### src/rtl/shift_row_pipe.sv
// shift_row_pipe: elastic ShiftRows/InvShiftRows/bypass stage for 4/6/8-column Rijndael
// states, with a tag sideband and a STAGES-deep valid/ready register pipeline.
module shift_row_pipe #(
    parameter int NB     = 4,
    parameter int STAGES = 2,
    parameter int TAG_W  = 4
) (
    input  logic                         clk,
    input  logic                         rst_n,
    input  logic                         in_valid,
    output logic                         in_ready,
    input  logic [32*NB-1:0]             in_data,
    input  logic                         in_enc_dec,
    input  logic                         in_bypass,
    input  logic [TAG_W-1:0]             in_tag,
    output logic                         out_valid,
    input  logic                         out_ready,
    output logic [32*NB-1:0]             out_data,
    output logic [TAG_W-1:0]             out_tag,
    output logic [$clog2(STAGES+1)-1:0]  occupancy
);
    localparam int W  = 32 * NB;
    localparam int OW = $clog2(STAGES + 1);

    generate
        if (NB != 4 && NB != 6 && NB != 8) begin : g_bad_nb
            $error("shift_row_pipe: NB must be 4, 6 or 8");
        end
        if (STAGES < 1 || STAGES > 4) begin : g_bad_stages
            $error("shift_row_pipe: STAGES must be 1..4");
        end
    endgenerate

    logic [W-1:0]     perm;
    logic [STAGES-1:0] valid;
    logic [STAGES-1:0] adv;
    logic             full;
    logic             accept;
    logic [W-1:0]     data [STAGES];
    logic [TAG_W-1:0] tag  [STAGES];

    function automatic int row_shift(input int r);
        return (r == 0) ? 0 : (r == 1) ? 1 : (NB == 8) ? r + 1 : r;
    endfunction

    always_comb begin
        perm = in_data;
        for (int r = 1; r < 4; r++)
            for (int c = 0; c < NB; c++)
                if (!in_bypass)
                    perm[8*(r+4*c) +: 8] = in_data[8*(r + 4*(in_enc_dec ? (c + row_shift(r)) % NB
                                                                        : (c - row_shift(r) + NB) % NB)) +: 8];
    end

    // A slot moves whenever any slot downstream of it is empty or the tail drains,
    // which flattens the ready chain into a per-slot expression.
    always_comb begin
        full = 1'b1;
        adv  = '0;
        for (int i = STAGES - 1; i >= 0; i--) begin
            adv[i] = valid[i] && (out_ready || !full);
            full   = full && valid[i];
        end
    end

    assign in_ready = !valid[0] || adv[0];
    assign accept   = in_valid && in_ready;

    always_ff @(posedge clk or negedge rst_n) begin
        if (!rst_n) begin
            valid <= '0;
            for (int i = 0; i < STAGES; i++) begin
                data[i] <= '0;
                tag[i]  <= '0;
            end
        end else begin
            if (accept) begin
                data[0] <= perm;
                tag[0]  <= in_tag;
            end
            valid[0] <= accept || (valid[0] && !adv[0]);
            for (int i = 1; i < STAGES; i++) begin
                if (adv[i-1]) begin
                    data[i] <= data[i-1];
                    tag[i]  <= tag[i-1];
                end
                valid[i] <= adv[i-1] || (valid[i] && !adv[i]);
            end
        end
    end

    assign out_valid = valid[STAGES-1];
    assign out_data  = data[STAGES-1];
    assign out_tag   = tag[STAGES-1];

    always_comb begin
        occupancy = '0;
        for (int i = 0; i < STAGES; i++)
            occupancy = occupancy + OW'(valid[i]);
    end
endmodule

### config.mk
export PLATFORM = ihp-sg13g2
export DESIGN_NAME = shift_row_pipe
export DESIGN_NICKNAME = d
export VERILOG_FILES = /design/src/rtl/shift_row_pipe.sv
export SDC_FILE = /design/constraint.sdc
export NUM_CORES = 1
export LEC_CHECK = 0
export ABC_CLOCK_PERIOD_IN_PS = 3100
export BUFFER_PORTS_ARGS = -buffer_cell sg13g2_buf_2
export CAP_MARGIN = 5
export CORE_AREA = 24 24 327 330
export DETAILED_ROUTE_END_ITERATION = 16
export DIE_AREA = 0 0 351 354
export GPL_ROUTABILITY_DRIVEN = 1
export RECOVER_POWER = 100
export SLEW_MARGIN = 20
export SYNTH_ARGS = -nofsm -noshare
export SYNTH_HDL_FRONTEND = slang
export SYNTH_SLANG_ARGS = --single-unit
### constraint.sdc
create_clock -name clk -period 3.1 [get_ports clk]
set_clock_uncertainty 0.1 [all_clocks]
set_input_delay 0.31 -clock clk [delete_from_list [all_inputs] [get_ports clk]]
set_output_delay 0.31 -clock clk [all_outputs]
set_load 0.01 [all_outputs]
### Word level (Yosys, flattened, before mapping)

Cells that the tools add are included.

| word-level totals | value |
|---|---|
| register bits | 266 |
| input port bits | 138 |
| output and inout bits | 136 |
| word-level logic and storage cells | 51 |

| cells by class | value |
|---|---|
| $add $sub $neg | 9 |
| shift operators | 8 |
| muxes and demuxes | 16 |
| reduce and logical (&&, ||, !) cells | 13 |

Operator list:

| cell | count |
|---|---|
| $shiftx 128x32->8 | 4 |
| $shiftx 128x9->8 | 4 |
| $add 2x29->29 const A | 4 |
| $mux 8 | 12 |
| $add 2x4->5 const A | 4 |
| $mux 2 | 4 |
| $logic_and 1x1->1 | 5 |
| $logic_not 1->1 | 4 |
| $logic_or 1x1->1 | 4 |
| $add 1x1->2 | 1 |

### Logic depth before layout (Yosys ltp)

Gate-level depths: netlist of run 1.

| logic depth | value |
|---|---|
| depth in word-level cells | 6 |
| mapped depth | 6 |
| gate-level depth less buffers | 3 |

### Worst setup path after synthesis of run 1

No wires, ideal clock.

| timing | value |
|---|---|
| path kind | in2reg |
| start point | in out_ready |
| end point | reg data[184] (netlist bit) |
| library setup time | 0.122 ns |
| arrival | 0.985 ns |
| data required time | 2.878 ns |
| setup slack | 1.893 ns |
| stages | 6 |
| path buffers | 3 |
| cell sequence | nand3b_1 nand2_2 buf_8 buf_16 buf_16 mux2_1 |

| on the way | value |
|---|---|
| cells in the longest elaborated chain, start to end | 4 |

RTL lines:

| item | RTL line | source |
|---|---|---|
| from (decl) | 17 | `input logic out_ready,` |
| $logic_or 1x1->1 | 61 | `adv[i] = valid[i] && (out_ready \|\| !full);` |
| $logic_and 1x1->1 | 61 |  |
| $logic_or 1x1->1 | 66 | `assign in_ready = !valid[0] \|\| adv[0];` |
| $logic_and 1x1->1 | 67 | `assign accept = in_valid && in_ready;` |
| to (signal, indexed assignment) | 84 | `data[i] <= data[i-1];` |
| to (decl) | 39 | `logic [W-1:0] data [STAGES];` |

Every way passes these cells.
A chain may end at the register's enable or synchronous reset.

### Final worst setup path of run 1

| timing | value |
|---|---|
| start point | reg valid[1] |
| end point | reg tag[4] (netlist bit) |

| on the way | value |
|---|---|
| cells in the longest elaborated chain, start to end | 5 |

RTL lines:

| item | RTL line | source |
|---|---|---|
| from (decl) | 35 | `logic [STAGES-1:0] valid;` |
| from (signal, indexed assignment) | 87 | `valid[i] <= adv[i-1] \|\| (valid[i] && !adv[i]);` |
| $logic_not 1->1 | 61 |  |
| $logic_or 1x1->1 | 61 |  |
| $logic_and 1x1->1 | 61 |  |
| $logic_or 1x1->1 | 66 |  |
| $logic_and 1x1->1 | 67 |  |
| to (signal, indexed assignment) | 85 | `tag[i] <= tag[i-1];` |
| to (decl) | 40 | `logic [TAG_W-1:0] tag [STAGES];` |

Every way passes these cells.

==> impl_metrics.tcl, run 1 <==
set metrics [dict create \
    grt_pass1_vias 8255 \
    fp-row-count 80 \
    rsz0062_at_grt "false" \
    synth_top_cells_by_count "mux2_1, dfrbpq_1, buf_1" \
    port_buffers 273 \
    drt-initial-drc-count 240 \
    gp_congestion 0.584 \
    rrSetupSlack_ns 1.15 \
    num_antenna_cells 0 \
    ys_top_cells_by_area "dfrbpq_1, mux2_1, buf_1, buf_16, buf_8" \
    finalHoldViolCount 0 \
    utilization_pct 28.5 \
    cts_buffers 43 \
    finalPower_mw 10.7 \
    max_slew_margin_pct 87.4 \
    dp_hpwl_um 38400 \
    io_pins 274 \
    ys_seq_area_share_pct 57.2 \
    setup_viol 0 \
    layout-drive-gt1-share_pct 16.5 \
    cts-root-buf "buf_16" \
    drc 0 \
    cts_tree "done" \
    crit_type "reg -> reg" \
    grt_usage_pct 4.89 \
    fillers 5933 \
    min_from "in_valid" \
    pwr_density_cell_mw_per_mm2 409 \
    yosysWarnings 1 \
    holdPathStages 2 \
    crit_fanout 8 \
    clk_pin_slew_ns 0.02 \
    yosysTopAreaCell "dfrbpq_1" \
    arrival_ns 2.00 \
    synth_area_mm2 0.0228 \
    start_util_pct 24.9 \
    clockBufferDepth 3 \
    fin_crit_ns 1.95 \
    die_h_um 354 \
    worstMarginPinSlew_ns 0.315 \
    totalWireLength_um 47000 \
    ys_types 13 \
    ant_nets 0 \
    vias 6917 \
    max_cap_viol_count 0 \
    synthCells 878 \
    cts_setup_buffers 0 \
    synth.most_common_cell "mux2_1" \
    antenna_found_initial 0 \
    clock.fmax_ghz 0.513 \
    cts.sinks 266 \
    reg2reg_from "valid[1]$_DFF_PN0_" \
    netlist.area_leader.share_pct 57.2 \
    nets 1269 \
    drv_fanout 0 \
    ctsHtreeMaxLevel 3 \
    die-area_mm2 0.124 \
    hold_buffers 0 \
    ys_seq_elements 266 \
    holdPathEnd "valid[0]$_DFF_PN0_" \
    first_pass_iters 4 \
    synth_nets 1016 \
    peakVddDrop_v 0.00369 \
    min_path_type "in -> reg" \
    critPathCaptureType "flop" \
    slew_violations 0 \
    r2r-end "tag[4]$_DFFE_PN0P_" \
    startpoint_type "flop" \
    required_ns 3.15 \
    ys.flop_type "dfrbpq_1" \
    die_w_um 351 \
    wl_per_cell_um 41.4 \
    avgSynthCellArea_um2 25.9 \
    clk_latency_ns 0.28 \
    tap_cells 0 \
    setup_tns_ns 0 \
    leakagePower_nw 4290 \
    outcome "complete, no violations" \
    stdcell_area_mm2 0.0261 \
    syn2layout_area_growth_pct 14.8 \
    via_per_inst 6.09 \
    place_area_mm2 0.0241 \
    core_area_mm2 0.0916 \
    grt_pass1_wl_um 67100 \
    cts_resized 0 \
    gr-total-overflow 0 \
    reg2reg_depth 6 \
    grt_max_degree 9 \
    fin_crit_sh_pct 62.9 \
]
[per-layer routing]
metal	vias up	track usage, %	wire length [um]
Metal1	3701	-	-
Metal2	3205	7.94	17100
Metal3	11	11.2	29900
Metal4	0	0	45
Metal5	-	0	0
[worst max-delay path by stage]
| stage | end | from | cells past startpoint | slack [ns] |
|---|---|---|---|---|
| final | tag[4]$_DFFE_PN0P_ | valid[1]$_DFF_PN0_ | 6 | 1.15 |
| after global routing | tag[5]$_DFFE_PN0P_ | valid[1]$_DFF_PN0_ | 6 | 1.01 |
| after CTS | data[250]$_DFFE_PN0P_ | valid[1]$_DFF_PN0_ | 6 | 1.33 |
| after detailed placement | data[183]$_DFFE_PN0P_ | out_ready | 7 | 1.19 |
| after global placement | data[225]$_DFFE_PN0P_ | out_ready | 7 | 1.27 |
| after floorplan | data[184]$_DFFE_PN0P_ | out_ready | 6 | 1.89 |
[critical path: stages (launching register included)]
cell,delay [ns]
dfrbpq_1,0.23
nand3b_1,0.19
nand2_1,0.22
buf_1,0.32
buf_1,0.28
buf_1,0.27
mux2_1,0.21
[layout make-up]
type	count	area (um^2)	share of cell area (%)
sequential	266	13000	49.9
multi-input combinational	432	7770	29.7
timing repair buffer	388	3070	11.7
clock buffer	50	2270	8.68
[flip-flops by register name (all words and copies together), names as in the netlist]
| name | flops |
|---|---|
| out_tag | 4 |
| valid | 2 |
| tag | 4 |
| data | 128 |
| out_data | 128 |
[cells by family after synthesis]
kind of cell / synth area share, %
buffers and inverters: 8.60
muxes: 33.8
and+or+nand+nor: 0.295
DFF: 57.2
xor gates and xnor gates: 0.0638
[stage by stage]
| stage | hold WS (ns) | cells | worst slack [ns] |
|---|---|---|---|
| CTS | 0.0613 | 1136 | 1.33 |
| global placement | 0.202 | 1086 | 1.27 |
| finish | 0.107 | 1136 | 1.15 |
| floorplan | 0.197 | 878 | 1.89 |
| global route | 0.0578 | 1136 | 1.01 |
| detailed placement | 0.204 | 1086 | 1.19 |
[cells in the final DEF (no fill, tap or decap), drive strengths merged]
cell,synthesis,layout
nand2,2,2
nand3b,1,1
and2,1,1
dfrbpq,266,266
buf,180,438
xor2,1,1
mux2,424,424
nand2b,3,3
[where the power goes]
group	switching [mW]	total, mW	internal (mW)
registers	0.314	5.90	5.58
logic	0.590	1.34	0.746
clock network	1.11	3.45	2.34
total	2.01	10.7	8.67
(Power assumes the default switching activity.)
==> inputs of run 2 (changes only) <==
--- a/config.mk
+++ b/config.mk
@@ -5,7 +5,7 @@
 export SDC_FILE = /design/constraint.sdc
 export NUM_CORES = 1
 export LEC_CHECK = 0
-export ABC_CLOCK_PERIOD_IN_PS = 3100
+export ABC_CLOCK_PERIOD_IN_PS = 1600
 export BUFFER_PORTS_ARGS = -buffer_cell sg13g2_buf_2
 export CAP_MARGIN = 5
 export CORE_AREA = 24 24 327 330
==> constraint.sdc (replaced) <==
create_clock -name clk -period 1.6 [get_ports clk]
set_clock_uncertainty 0.1 [all_clocks]
set_input_delay 0.16 -clock clk [delete_from_list [all_inputs] [get_ports clk]]
set_output_delay 0.16 -clock clk [all_outputs]
set_load 0.01 [all_outputs]
==> run 2 against run 1 <==
Against the previous run:
- flip-flop and latch count is the same
- critical path depth grew 2
- register-to-register slack lost 0.97 ns
- via count grew 2.9%
- setup slack lost 1.1 ns
- cell area grew 3.7%
- die area is the same
- critical endpoint is now data[153]$_DFFE_PN0P_
==> impl_metrics.tcl, run 2 (synthesis results as in run 1) <==
set metrics [dict create \
    outcome "complete, no violations" \
    syn2layout_area_growth_pct 19.0 \
    port_buffers 273 \
    grt_pass1_vias 8437 \
    cts.sinks 266 \
    vias 7119 \
    cts_setup_buffers 0 \
    clk_pin_slew_ns 0.03 \
    layout_common_cells "mux2_1, dfrbpq_1, buf_1" \
    tap_cells 0 \
    die-area_mm2 0.124 \
    fp-row-count 80 \
    crit_type "in -> reg" \
    grt_usage_pct 4.96 \
    core_area_mm2 0.0916 \
    max_cap_viol_count 0 \
    ctsHtreeMaxLevel 3 \
    cts-root-buf "buf_16" \
    drt-initial-drc-count 193 \
    antenna_found_initial 0 \
    crit_fanout 8 \
    finalHoldViolCount 0 \
    setup_viol 0 \
    peakVddDrop_v 0.00742 \
    layout-drive-gt1-share_pct 18.4 \
    clock.fmax_ghz 0.655 \
    ant_nets 0 \
    first_pass_iters 4 \
    die_h_um 354 \
    wl_per_cell_um 40.0 \
    num_antenna_cells 0 \
    gr-total-overflow 0 \
    timing.hold.ws_ns 0.0792 \
    grt_max_degree 9 \
    ff_latch_area_mm2 0.0130 \
    start_util_pct 24.9 \
    drc 0 \
    arrival_ns 1.58 \
    setup_tns_ns 0 \
    max_slew_margin_pct 89.5 \
    via_per_inst 6.00 \
    leakagePower_nw 4260 \
    required_ns 1.65 \
    pwr_density_cell_mw_per_mm2 767 \
    dp_hpwl_um 38600 \
    cts_tree "done" \
    rsz0062_at_grt "false" \
    drv_fanout 0 \
    slew_violations 0 \
    io_pins 274 \
    critPathCaptureType "flop" \
    fin_crit_sh_pct 95.5 \
    grt_pass1_wl_um 68700 \
    startpoint_type "primary input" \
    fin_crit_ns 1.53 \
    totalWireLength_um 47500 \
    worstMarginPinSlew_ns 0.263 \
    multi_input_area_mm2 0.00777 \
    die_w_um 351 \
    layout_commonest_cell "mux2_1" \
    gp_congestion 0.583 \
    nets 1319 \
    min_path_type "in -> reg" \
    clk_latency_ns 0.28 \
    cts_buffers 43 \
    fillers 5847 \
    clockBufferDepth 3 \
]
## run 2: final cells by class
cell class / instances / share of cell area, %
sequential: 266 / 48.1
multi-input combinational: 432 / 28.7
timing repair buffer: 438 / 14.8
clock buffer: 50 / 8.37
## run 2: path summary, 6_finish.rpt
path	start	endpoint	slack, ns	cells past startpoint
max reg2reg	valid[0]$_DFF_PN0_	data[153]$_DFFE_PN0P_	0.18	6
max	out_ready	data[153]$_DFFE_PN0P_	0.07	8
max in group asynchronous	rst_n	out_data[6]$_DFFE_PN0P_	0.42	4
min in group asynchronous	rst_n	out_data[117]$_DFFE_PN0P_	0.33	2
min	in_data[48]	data[176]$_DFFE_PN0P_	0.08	3
min reg2reg	data[161]$_DFFE_PN0P_	out_data[33]$_DFFE_PN0P_	0.21	1
## run 2: worst max-delay path, stage by stage
cell and delay (ns):
dlygate4sd3_1 0.37, buf_1 0.08, nand3b_1 0.18, nand2_2 0.21
buf_8 0.14, buf_8 0.09, buf_1 0.14, mux2_1 0.19
## run 2: power breakdown
part / switching, mW / total, mW / internal [mW]
Sequential: 0.584 / 11.4 / 10.8
Clock: 2.09 / 6.64 / 4.54
Combinational: 1.19 / 2.74 / 1.54
## run 2: per-layer routing
metal / up-vias / track usage, % / part of all wire, % / wire (um)
Metal4: 2 / 0 / 0.30 / 144
Metal2: 3299 / 8.86 / 39 / 18600
Metal1: 3801 / - / - / -
Metal3: 17 / 10.7 / 61 / 28800
Metal5: - / 0 / 0.025 / 12
## run 2: metrics by stage
stage | setup WS, ns | power, mW | util (%) | cells | instance area (um^2)
2_1_floorplan | 0.464 | 13.2 | - | 878 | 22800
3_3_place_gp | 0.250 | 14.4 | 26.8 | 1097 | 24600
3_5_place_dp | 0.209 | 14.5 | 26.8 | 1097 | 24600
4_1_cts | 0.171 | 21.2 | 30.0 | 1186 | 27500
5_1_grt | 0.0253 | 21.5 | 29.6 | 1186 | 27100
6_report | 0.0722 | 20.8 | 29.6 | 1186 | 27100
## run 2: repair_timing
action	CTS	global route
hold buffers	39	0
hold endpoints to repair	38	0
gates resized for setup	0	0
==> inputs of run 3 (changes only) <==
--- a/config.mk
+++ b/config.mk
@@ -5,7 +5,7 @@
 export SDC_FILE = /design/constraint.sdc
 export NUM_CORES = 1
 export LEC_CHECK = 0
-export ABC_CLOCK_PERIOD_IN_PS = 1600
+export ABC_CLOCK_PERIOD_IN_PS = 1800
 export BUFFER_PORTS_ARGS = -buffer_cell sg13g2_buf_2
 export CAP_MARGIN = 5
 export CORE_AREA = 24 24 327 330
@@ -13,6 +13,7 @@
 export DIE_AREA = 0 0 351 354
 export GPL_ROUTABILITY_DRIVEN = 1
 export RECOVER_POWER = 100
+export SKIP_CTS_REPAIR_TIMING = 1
 export SLEW_MARGIN = 20
 export SYNTH_ARGS = -nofsm -noshare
 export SYNTH_HDL_FRONTEND = slang
==> constraint.sdc (replaced) <==
create_clock -name clk -period 1.8 [get_ports clk]
set_clock_uncertainty 0.1 [all_clocks]
set_input_delay 0.18 -clock clk [delete_from_list [all_inputs] [get_ports clk]]
set_output_delay 0.18 -clock clk [all_outputs]
set_load 0.01 [all_outputs]
==> run 3 against run 2 <==
Against the previous run:
- sequential power fell by 11%
- cell area down 0.31%
- final cell count increased by 0.42%
- die area stayed put
- highest routed layer is now Metal4
==> impl_metrics.tcl, run 3 (synthesis results as in run 1) <==
set metrics [dict create \
    outcome "complete, no violations" \
    cts-root-buf "buf_16" \
    pre_cts_ws_ns 0.368 \
    critPathCaptureType "flop" \
    setup_viol 0 \
    gp_congestion 0.583 \
    required_ns 1.86 \
    start_util_pct 24.9 \
    peakVddDrop_v 0.00603 \
    syn2layout_area_growth_pct 18.7 \
    vias 7180 \
    wl_per_cell_um 40.7 \
    dp_hpwl_um 38600 \
    slew_violations 0 \
    drc 0 \
    routed-wl-metal3_um 29600 \
    finalHoldViolCount 0 \
    drv_fanout 0 \
    clock.fmax_ghz 0.624 \
    layout_commonest_cell "mux2_1" \
    tap_cells 0 \
    core_area_mm2 0.0916 \
    port_buffers 273 \
    crit_top_cell "buf_1" \
    worstMarginPinSlew_ns 0.295 \
    die-area_mm2 0.124 \
    pwr_density_cell_mw_per_mm2 686 \
    max_slew_margin_pct 88.2 \
    via_per_inst 6.03 \
    max_cap_viol_count 0 \
    clk_latency_ns 0.28 \
    die_w_um 351 \
    finalWorstSetupSlack_ns 0.198 \
    die_h_um 354 \
    cp_top_family "buffers and inverters" \
    num_antenna_cells 0 \
    arrival_ns 1.66 \
    ctsHtreeMaxLevel 3 \
    setup_tns_ns 0 \
    leakagePower_nw 4270 \
    startpoint_type "primary input" \
    fp-row-count 80 \
    clockBufferDepth 3 \
    clk_pin_slew_ns 0.02 \
    grt_pass1_wl_um 67800 \
    crit_fanout 8 \
    rsz0062_at_grt "false" \
    first_pass_iters 4 \
    crit_chain "dlygate4sd3_1 -> buf_2 -> nand2b_1 -> nand2_1 -> buf_1 -> buf_1 -> mux2_1" \
    fillers 5816 \
    cts_buffers 43 \
    utilization_pct 29.5 \
    grt_max_degree 9 \
    metal2_length_um 18700 \
    layout-drive-gt1-share_pct 17.3 \
    slowest_stage "dlygate4sd3_1" \
    antenna_found_initial 0 \
    crit_type "in -> reg" \
    totalWireLength_um 48400 \
    fin_crit_ns 1.60 \
    wl_metal4_um 137 \
    top_layer_used "Metal4" \
    drt-initial-drc-count 248 \
    ant_nets 0 \
    nets 1323 \
    grt_pass1_vias 8353 \
    layout_common_cells "mux2_1, dfrbpq_1, buf_1" \
    min_path_type "in -> reg" \
    critPathBufInv 4 \
    finalPower_mw 18.5 \
    gr-total-overflow 0 \
    io_pins 274 \
    cpPeakStageDelay_ns 0.36 \
    cts_tree "done" \
    grt_usage_pct 4.94 \
    fin_crit_sh_pct 89.0 \
    cts.sinks 266 \
]
==> run 3: through the flow <==
step                instance area (um^2)  hold slack [ns]  instances
finish                             27000           0.0933       1191
global route                       27000           0.0528       1191
CTS                                26700          -0.0752       1153
detailed placement                 24500            0.204       1102
global placement                   24500            0.202       1102
floorplan                          22800            0.177        878
==> run 3: path summary, 6_finish.rpt <==
path	from	to	slack, ns	cells past startpoint
max reg2reg	valid[1]$_DFF_PN0_	out_data[96]$_DFFE_PN0P_	0.32	5
min	in_data[23]	data[151]$_DFFE_PN0P_	0.09	3
min reg2reg	data[147]$_DFFE_PN0P_	out_data[19]$_DFFE_PN0P_	0.21	1
max	out_ready	out_data[96]$_DFFE_PN0P_	0.20	7
min in group asynchronous	rst_n	out_data[52]$_DFFE_PN0P_	0.27	2
max in group asynchronous	rst_n	out_data[18]$_DFFE_PN0P_	0.64	4
==> run 3: where the power goes <==
group	switching [mW]	internal [mW]	total, mW
clock	1.92	4.04	5.97
sequential	0.538	9.62	10.2
combinational	1.05	1.35	2.40
total	3.51	15.0	18.5
==> run 3: final cells by class <==
cell class              instances  area [um^2]  share of cell area, %
clock buffers                  50         2270                   8.40
clock inverters                 1         5.44                 0.0202
multi-input cells             432         7770                   28.8
flip-flops and latches        266        13000                   48.2
repair buffers                442         3930                   14.6
==> run 3: tightest hold or removal path, stage by stage <==
cell and delay [ns]:
buf_2 0.06, mux2_1 0.09, mux2_1 0.08
==> run 3: per-layer routing <==
layer	up-vias	global-route usage [%]
Metal4	0	0
Metal5	-	0
Metal2	3355	8.35
Metal3	16	11.1
Metal1	3809	-
